File: src/rtl/snn_pkg.sv
// +--------------------------------------------------------------------------+
// | snn_pkg : shared types, defaults and width helper for the SNN datapath    |
// | Rev 1.0 : initial release                                                 |
// +--------------------------------------------------------------------------+
`default_nettype none

package snn_pkg;

  localparam int unsigned SNN_N_OUT   = 2;
  localparam int unsigned SNN_WIN_LEN = 16;

  typedef enum logic [1:0] {
    SD_IDLE  = 2'd0,
    SD_COUNT = 2'd1,
    SD_DONE  = 2'd2
  } spike_dec_state_t;

  // Ceiling log2; returns 0 for values of 0 or 1, callers clamp to 1 bit.
  function automatic int unsigned snn_clog2(input int unsigned value);
    int unsigned v;
    int unsigned w;
    v = (value > 0) ? value - 1 : 0;
    w = 0;
    while (v > 0) begin
      w++;
      v = v >> 1;
    end
    return w;
  endfunction

endpackage

`default_nettype wire

File: src/rtl/spike_argmax.sv
// +--------------------------------------------------------------------------+
// | spike_argmax : combinational argmax over packed counts, lowest index wins |
// | Rev 1.0 : initial release                                                 |
// +--------------------------------------------------------------------------+
`default_nettype none

module spike_argmax
  import snn_pkg::*;
#(
  parameter int unsigned N_CH  = SNN_N_OUT,
  parameter int unsigned CNT_W = 8,
  parameter int unsigned WIDX  = 1
) (
  input  logic [N_CH*CNT_W-1:0] counts,
  output logic [WIDX-1:0]       winner,
  output logic                  tie
);

  logic [CNT_W-1:0] max_val;

  // Strict '>' keeps the earliest channel on equality; equality only flags a tie.
  always_comb begin
    max_val = counts[0 +: CNT_W];
    winner  = '0;
    tie     = 1'b0;
    for (int i = 1; i < N_CH; i++) begin
      if (counts[i*CNT_W +: CNT_W] > max_val) begin
        max_val = counts[i*CNT_W +: CNT_W];
        winner  = WIDX'(i);
        tie     = 1'b0;
      end else if (counts[i*CNT_W +: CNT_W] == max_val) begin
        tie = 1'b1;
      end
    end
  end

endmodule

`default_nettype wire

File: src/rtl/spike_rate_decoder.sv
// +--------------------------------------------------------------------------+
// | spike_rate_decoder : windowed per-channel spike counter with optional WTA |
// | Build option : define SPIKE_DEC_WTA_EN to compile in winner/tie logic     |
// | Rev 1.0 : initial release                                                 |
// +--------------------------------------------------------------------------+
`default_nettype none

module spike_rate_decoder
  import snn_pkg::*;
#(
  parameter  int unsigned N_CH    = SNN_N_OUT,
  parameter  int unsigned WIN_LEN = SNN_WIN_LEN,
  parameter  int unsigned CNT_W   = 8,
  localparam int unsigned WIDX    = (snn_clog2(N_CH) > 1) ? snn_clog2(N_CH) : 1
) (
  input  logic                  clk,
  input  logic                  reset,
  input  logic                  enable,
  input  logic [N_CH-1:0]       spikes,
  output logic                  valid,
  output logic [N_CH*CNT_W-1:0] counts,
  output logic [WIDX-1:0]       winner,
  output logic                  tie
);

  localparam int unsigned      WIN_W    = (snn_clog2(WIN_LEN) > 1) ? snn_clog2(WIN_LEN) : 1;
  localparam logic [WIN_W-1:0] WIN_LAST = WIN_W'(WIN_LEN - 1);
  localparam logic [CNT_W-1:0] CNT_MAX  = '1;

  spike_dec_state_t      state_q, state_d;
  logic [WIN_W-1:0]      win_q, win_d;
  logic [CNT_W-1:0]      cnt_q [N_CH];
  logic [CNT_W-1:0]      cnt_d [N_CH];
  logic [N_CH*CNT_W-1:0] cnt_packed;

  logic                  valid_q, valid_d;
  logic [N_CH*CNT_W-1:0] counts_q, counts_d;
  logic [WIDX-1:0]       winner_q, winner_d;
  logic                  tie_q, tie_d;

  logic [WIDX-1:0]       wta_winner;
  logic                  wta_tie;

  generate
    for (genvar g = 0; g < N_CH; g++) begin : g_pack
      assign cnt_packed[g*CNT_W +: CNT_W] = cnt_q[g];
    end
  endgenerate

`ifdef SPIKE_DEC_WTA_EN
  spike_argmax #(
    .N_CH  (N_CH),
    .CNT_W (CNT_W),
    .WIDX  (WIDX)
  ) u_argmax (
    .counts (cnt_packed),
    .winner (wta_winner),
    .tie    (wta_tie)
  );
`else
  assign wta_winner = '0;
  assign wta_tie    = 1'b0;
`endif

  always_comb begin
    state_d  = state_q;
    win_d    = win_q;
    cnt_d    = cnt_q;
    valid_d  = 1'b0;
    counts_d = counts_q;
    winner_d = winner_q;
    tie_d    = tie_q;

    case (state_q)
      SD_IDLE: begin
        win_d = '0;
        for (int i = 0; i < N_CH; i++) cnt_d[i] = '0;
        if (enable) state_d = SD_COUNT;
      end

      SD_COUNT: begin
        if (!enable) begin
          // Abort: the partial window is dropped and published results stay put.
          state_d = SD_IDLE;
          win_d   = '0;
          for (int i = 0; i < N_CH; i++) cnt_d[i] = '0;
        end else begin
          for (int i = 0; i < N_CH; i++) begin
            if (spikes[i] && (cnt_q[i] != CNT_MAX)) cnt_d[i] = cnt_q[i] + CNT_W'(1);
          end
          if (win_q == WIN_LAST) begin
            state_d = SD_DONE;
            win_d   = '0;
          end else begin
            win_d = win_q + WIN_W'(1);
          end
        end
      end

      SD_DONE: begin
        valid_d  = 1'b1;
        counts_d = cnt_packed;
        winner_d = wta_winner;
        tie_d    = wta_tie;
        win_d    = '0;
        for (int i = 0; i < N_CH; i++) cnt_d[i] = '0;
        state_d  = enable ? SD_COUNT : SD_IDLE;
      end

      default: begin
        state_d = SD_IDLE;
        win_d   = '0;
        for (int i = 0; i < N_CH; i++) cnt_d[i] = '0;
      end
    endcase
  end

  always_ff @(posedge clk) begin
    if (reset) begin
      state_q  <= SD_IDLE;
      win_q    <= '0;
      cnt_q    <= '{default: '0};
      valid_q  <= 1'b0;
      counts_q <= '0;
      winner_q <= '0;
      tie_q    <= 1'b0;
    end else begin
      state_q  <= state_d;
      win_q    <= win_d;
      cnt_q    <= cnt_d;
      valid_q  <= valid_d;
      counts_q <= counts_d;
      winner_q <= winner_d;
      tie_q    <= tie_d;
    end
  end

  assign valid  = valid_q;
  assign counts = counts_q;
  assign winner = winner_q;
  assign tie    = tie_q;

endmodule

`default_nettype wire

File: config.mk
export PLATFORM = ihp-sg13g2
export DESIGN_NAME = spike_rate_decoder
export DESIGN_NICKNAME = d
export VERILOG_FILES = /design/src/rtl/snn_pkg.sv /design/src/rtl/spike_argmax.sv /design/src/rtl/spike_rate_decoder.sv
export SDC_FILE = /design/constraint.sdc
export NUM_CORES = 1
export LEC_CHECK = 0
export ABC_CLOCK_PERIOD_IN_PS = 1100
export BUFFER_PORTS_ARGS = -buffer_cell sg13g2_buf_2
export CORE_ASPECT_RATIO = 1.25
export CORE_MARGIN = 35
export CORE_UTILIZATION = 30
export DETAILED_ROUTE_END_ITERATION = 10
export PLACE_DENSITY = 0.52
export SYNTH_ARGS = -nofsm -noshare
export SYNTH_HDL_FRONTEND = slang
export SYNTH_HIERARCHICAL = 1
export SYNTH_SLANG_ARGS = --single-unit
File: constraint.sdc
create_clock -name clk -period 1.1 [get_ports clk]
set_input_delay 0.055 -clock clk [delete_from_list [all_inputs] [get_ports clk]]
set_output_delay 0.055 -clock clk [all_outputs]
set_load 0.05 [all_outputs]
# Word-level counts from Yosys, hierarchy flattened
# Cells that the tools add are included.
# word_totals
reg_bits,39
inputBits,5
word_cells,30
# op_classes
add_sub_neg,3
eq_ne,7
mux,6
bitwise,2
n_reduce_logical,6
# op_table
op,n
$add 8x1->8 const B,2
$ne 8x8->1 const B,2
$mux 2,3
$pmux 2 s3,1
$add 4x1->4 const B,1
$eq 4x4->1 const B,1
$reduce_or 4->1,1
$ne 3x3->1 const B,1
$reduce_or 3->1,1
$eq 2x1->1 const B,1
$eq 2x2->1 const B,1
$logic_and 1x1->1,2
$logic_not 2->1,1
$mux 1,2
$ne 2x2->1 const B,1
$not 1->1,2
$reduce_and 2->1,1

# Depth between registers and ports, before layout
# Gate-level depths: netlist (run 1).
# logic_depth
ltp_word,4
ltp_mapped,6
ltp_nobuf,4

# Worst setup path after synthesis (run 1)
# No wires, ideal clock.
# synth_path
path_kind,reg2reg
start,reg cnt_q (netlist bit cnt_packed[8])
end,reg cnt_q (netlist bit cnt_packed[12])
arrival_ps,728
required_time_ps,983
slack_ps,255
stages_incl_launch_ff,5
period_less_slack_ps,845
cell_sequence,dfrbpq_1 > and3_1 > nor2b_1 > mux2_1 > and2_1
# synth_via
elab_chain_cells,2
elab_cells_between_ends,3
cone_classes,1 x add/sub; 1 x eq/ne; 1 x reduce/logical
# synth_rtl
element,line,rtl
start: declaration,spike_rate_decoder.sv:32,logic [CNT_W-1:0] cnt_q [N_CH];
start signal: assignment,spike_rate_decoder.sv:130,cnt_q <= cnt_d;
branches (longest 2 deep; another with $add 8x1->8),n/a,
# Parallel ways; which one is timed is not known.
# A chain may end at the register's enable or synchronous reset.

# Worst setup path in the final report (run 1)
# layout_path
start,in reset
end,reg cnt_q (netlist bit cnt_packed[9])
# layout_via
elab_chain_cells,1
# layout_rtl
element,line,rtl
start: declaration,spike_rate_decoder.sv:17,"input logic reset,"
$reduce_or 3->1 (no line),n/a,
# No other way between the ends.

==> results of run 1 <==
[critical path: cells and delay by family]
kind / cells / cell delay [ps]
buffers and inverters: 3 / 620
and+or+nand+nor: 3 / 470
[logic make-up (layout without fill, tap and decap cells)]
group,count (synthesis),in the layout,share of synthesized area
compound gates,37,37,0.104
other cells,2,41,0.00445
simple gates,92,92,0.247
xor+xnor,3,3,0.0134
mux,1,1,0.00556
buf+inv,14,47,0.0401
flops,39,39,0.586
[final cells by class]
type	count	area, um2	share of cell area
clock buffer	9	131	0.0338
clock inverter	1	5.44	0.00141
inverter	6	32.7	0.00845
multi-input combinational	133	1200	0.312
sequential	39	1910	0.494
tie	41	298	0.0770
timing repair buffer	31	283	0.0732
[per-layer routing]
metal	GRT usage	wire length [um]
Metal2	0.0718	3170
Metal3	0.0391	2320
Metal4	0	63
Metal5	0	0
[cells in the final DEF (no fill, tap or decap), types with 5 or more instances in the layout]
master / count
o21ai_1: 8
nor3_1: 8
buf_1: 7
dfrbpq_1: 39
a21oi_1: 28
inv_1: 7
nand3_1: 5
tiehi: 39
nand2_1: 41
nor2_1: 14
buf_4: 9
nor2b_1: 6
buf_2: 22
[state kept, by name, summed over array words and instances, names as in the netlist]
| name | cells |
|---|---|
| cnt_packed | 16 |
| counts | 16 |
| state_q | 2 |
| valid | 1 |
| win_q | 4 |
[through the flow]
step,hold slack [ps],cell area [um2],util,instances
finish,49.9,3860,0.366,260
global route,34.8,3860,0.366,260
CTS,34.5,3860,0.366,260
detailed placement,211,3700,0.350,248
global placement,212,3700,0.350,248
floorplan,147,3540,-,227
[power groups by stage]
| stage | sequential [mW] | clock, mW | combinational [mW] |
|---|---|---|---|
| 4_1_cts | 1.92 | 0.655 | 0.0522 |
| 2_1_floorplan | 1.94 | 0 | 0.0415 |
| 3_5_place_dp | 1.94 | 0 | 0.0475 |
| 5_1_grt | 1.92 | 0.704 | 0.0615 |
| 3_3_place_gp | 1.94 | 0 | 0.0475 |
| 6_report | 1.92 | 0.618 | 0.0534 |
[worst max-delay path by stage]
| stage | start | end |
|---|---|---|
| after global placement | cnt_packed[8] | cnt_packed[12] |
| after floorplan | cnt_packed[8] | cnt_packed[12] |
| after detailed placement | cnt_packed[8] | cnt_packed[12] |
| after CTS | reset | cnt_packed[9] |
| after global routing | reset | cnt_packed[9] |
| final | reset | cnt_packed[9] |
==> results.yml, run 1 <==
floorplanning:
  dieArea_um2: 30500
  core_area_um2: 10600
  taps: 0
  ios: 24
  die_w_um: 163
  rows: 30
  die_h_um: 187
  start_util: 0.309
timing:
  period_needed_ps: 1050
  fmax_mhz: 952
  setup_viol: 0
  fin_crit_sh: 0.955
  timing.final.ws_setup_ps: 49.5
  drv_fanout: 0
  tightest_slew_ps: 339
  skew_ps: 5.52
  final_max_slew_viol_count: 0
  finalHoldViolations: 0
  relSlewSlack: 0.865
  tns_ps: 0
  rsz0062_at_grt: "false"
cts:
  cts_sinks: 39
  clockBufferDepth: 2
  cts_resized: 0
  post-cts-setup-buffers: 0
  hold_buffers: 2
  cts_tree: "done"
  clockRootBuffer: "buf_4"
  htreeDepth: 3
  clkTransAtPathRegs_ps: 40
  cts_buffers: 9
  insertion_delay_ps: 230
worst_setup_path:
  crit_chain: "dlygate4sd3_1 -> buf_2 -> nand2b_2 -> or3_1 -> buf_2 -> nor3_1"
  critPathMostFrequentCell: "buf_2"
  regToRegStartpoint: "cnt_packed[8]"
  rr_worst_depth: 4
  max_stage_delay_ps: 360
  crit_slowest_cell: "dlygate4sd3_1"
  cp-start-kind: "input port"
  timing_worst_setup_path_type: "in -> reg"
  reg2reg_to: "cnt_packed[12]"
  reg2reg_slack_ps: 150
  crit_arrival_ps: 1150
  critPathCaptureType: "flop"
  crit_path_max_fanout: 8
  required_ps: 1200
route:
  drt_iter0_drc: 23
  dr.pass1.iters: 4
  drc: 0
  avgRoutedWirePerCell_um: 21.4
  routed_via_density: 5.09
  routed_wl_um: 5550
  via_count: 1323
  ant_nets: 0
final_layout:
  n_antenna_cell: 0
  fillCellCount: 689
  area.growth.synth_to_final_pct: 18.5
  nNetsFinal: 266
  drive_gt1_frac: 0.142
logic_synthesis:
  yosysWarnings: 3
  netlist_top_cells_count: "nand2_1 (41), dfrbpq_1 (39), a21oi_1 (28), nor2_1 (14)"
  synthFlopType: "dfrbpq_1"
  synth_top_area_frac: 0.586
  ys_ff_latch: 39
  synth_area_leader_cell: "dfrbpq_1"
  synth_area_leaders: "dfrbpq_1 (59%), nand2_1 (9.1%), a21oi_1 (7.8%), nor2_1 (3.1%), nor3_1 (2.2%)"
  synth_cell_types: 28
  syn_area_um2: 3260
  synth_cells: 188
  seq_area_frac_synth: 0.586
  synth_area_per_cell_um2: 17.3
  yosysMostFrequentCell: "nand2_1"
placed_design:
  post-place-ws_ps: 146
  gp_congestion: 0.483
  io_buffers: 21
  place_hpwl_um: 4290
worst_hold_path:
  hold_path.class: "in -> reg"
  worstHoldStart: "spikes[1]"
  min_delay_path_depth: 3
  holdPathEnd: "cnt_packed[8]"
power:
  switching_share: 0.138
  ir_worst_vdd_mv: 3.74
  internal_power_mw: 2.23
  p_switching_mw: 0.358
  seqPwrFrac: 0.741
  p_leak_nw: 427
  p_comb_frac: 0.021
  fin_total_pwr_mw: 2.59
  clockPowerShare: 0.238
  pwr_density_cell_nw_per_um2: 671
global_route:
  grt_max_degree: 9
  grtUsageTotal: 0.0268
  grt_pass1_wl_um: 8880
  grt_pass1_vias: 1442
  grt-ovfl-total: 0
  antenna_found_initial: 0
run_status:
  outcome: "complete, no violations"
run:
  drv_cap: 0
Note: power is estimated with default switching activity, not from simulation.
==> run 2: changes to the inputs <==
- CORE_UTILIZATION: 30 -> 56
- GPL_TIMING_DRIVEN: unset -> 0
- PLACE_DENSITY: 0.52 -> 0.84
==> results.yml, run 2 (synthesis results as in run 1) <==
timing:
  finalHoldViolations: 0
  skew_ps: 4.82
  fmax_mhz: 986
  tightest_slew_ps: 314
  tns_ps: 0
  relSlewSlack: 0.875
  period_needed_ps: 1010
  drv_fanout: 0
  fin_crit_sh: 0.922
  final_max_slew_viol_count: 0
  setup_viol: 0
power:
  p_leak_nw: 108
  ir_worst_vdd_mv: 6.26
  clockPowerShare: 0.235
  seqPwrFrac: 0.741
  internal_power_mw: 2.24
  switching_share: 0.135
  p_comb_frac: 0.024
  fin_total_pwr_mw: 2.59
  pwr_density_cell_nw_per_um2: 651
  p_switching_mw: 0.351
route:
  routed_wl_um: 5450
  drt_iter0_drc: 101
  via_count: 1430
  routed_via_density: 5.30
  avgRoutedWirePerCell_um: 20.2
  ant_nets: 0
  highest_layer: "Metal4"
  wl_metal2_um: 2970
  drc: 0
  dr.pass1.iters: 4
  metal3_length_um: 2410
  wl_metal4_um: 70
final_layout:
  layoutNonFillerInstCount: 270
  n_antenna_cell: 0
  drive_gt1_frac: 0.148
  post-route-cell-area_um2: 3980
  layout_commonest_cell: "nand2_1"
  area.growth.synth_to_final_pct: 22.0
  finish.utilization: 0.735
  nNetsFinal: 276
  final_cell_mix: "nand2_1 (40), dfrbpq_1 (39), tiehi (39), a21oi_1 (28), buf_2 (21)"
floorplanning:
  die_h_um: 155
  die_w_um: 138
  rows: 21
  ios: 24
  start_util: 0.603
  taps: 0
  dieArea_um2: 21500
  core_area_um2: 5410
global_route:
  grt_pass1_vias: 1408
  grtUsageTotal: 0.0361
  antenna_found_initial: 0
  grt_pass1_wl_um: 8690
  grt-ovfl-total: 0
  grt_max_degree: 9
cts:
  clockBufferDepth: 2
  htreeDepth: 3
  cts_sinks: 39
  cts_buffers: 9
  clockRootBuffer: "buf_4"
  cts_tree: "done"
  insertion_delay_ps: 220
  clkTransAtPathRegs_ps: 40
placed_design:
  place_area_um2: 3760
  place_hpwl_um: 4120
  gp_congestion: 0.512
  place_inst: 252
  io_buffers: 20
worst_setup_path:
  timing_worst_setup_path_type: "reg -> reg"
  critPathCaptureType: "flop"
  rr_worst_depth: 5
  cp-start-kind: "flop"
  crit_arrival_ps: 1100
  crit_path_max_fanout: 8
  required_ps: 1190
worst_hold_path:
  min_delay_path_depth: 3
  hold_path.class: "in -> reg"
run_status:
  outcome: "complete, no violations"
run:
  drv_cap: 0
-- run 2: final cells by class --
cell class,count,area [um2]
inverters,6,32.7
flip-flops and latches,39,1910
multi-input cells,133,1210
fillers,236,1430
tie cells,41,298
clock buffers,9,131
repair buffers,33,296
clock inverters,1,5.44
plain buffers,8,98.0
-- run 2: metal layers --
layer / vias up / track usage
Metal1: 786 / -
Metal2: 632 / 0.0917
Metal3: 12 / 0.0565
Metal4: 0 / 0
Metal5: - / 0
-- run 2: worst max-delay path, stage by stage, from the launching register on --
cell,delay (ps)
dfrbpq_1,240
nor2b_2,200
buf_1,120
buf_1,160
nand2_1,90
a21oi_1,80
-- run 2: what timing repair did --
action	in CTS	in global routing
hold buffers	2	0
setup buffers	0	6
gates resized for setup	0	2
hold endpoints to repair	2	0
setup endpoints to repair	0	9
-- run 2: final timing paths --
| kind | slack [ps] | to | start |
|---|---|---|---|
| max | 90 | counts[14] | state_q[1] |
| min | 50 | cnt_packed[8] | spikes[1] |
| max reg2reg | 90 | counts[14] | state_q[1] |
| min reg2reg | 300 | counts[9] | counts[9] |
-- run 2: through the flow --
| stage | hold slack (ps) | setup WS (ps) |
|---|---|---|
| final | 47.8 | 86.2 |
| after global routing | 39.2 | -2.19 |
| after CTS | 39.5 | 22.2 |
| after detailed placement | 175 | -19.8 |
| after global placement | 184 | 163 |
| after floorplan | 147 | 255 |
-- run 2: power by group through the flow --
| stage | combinational (mW) | sequential (mW) | clock, mW |
|---|---|---|---|
| CTS | 0.0579 | 1.92 | 0.620 |
| detailed placement | 0.0534 | 1.94 | 0 |
| global placement | 0.0511 | 1.94 | 0 |
| floorplan | 0.0415 | 1.94 | 0 |
| global route | 0.0697 | 1.92 | 0.667 |
| finish | 0.0621 | 1.92 | 0.608 |
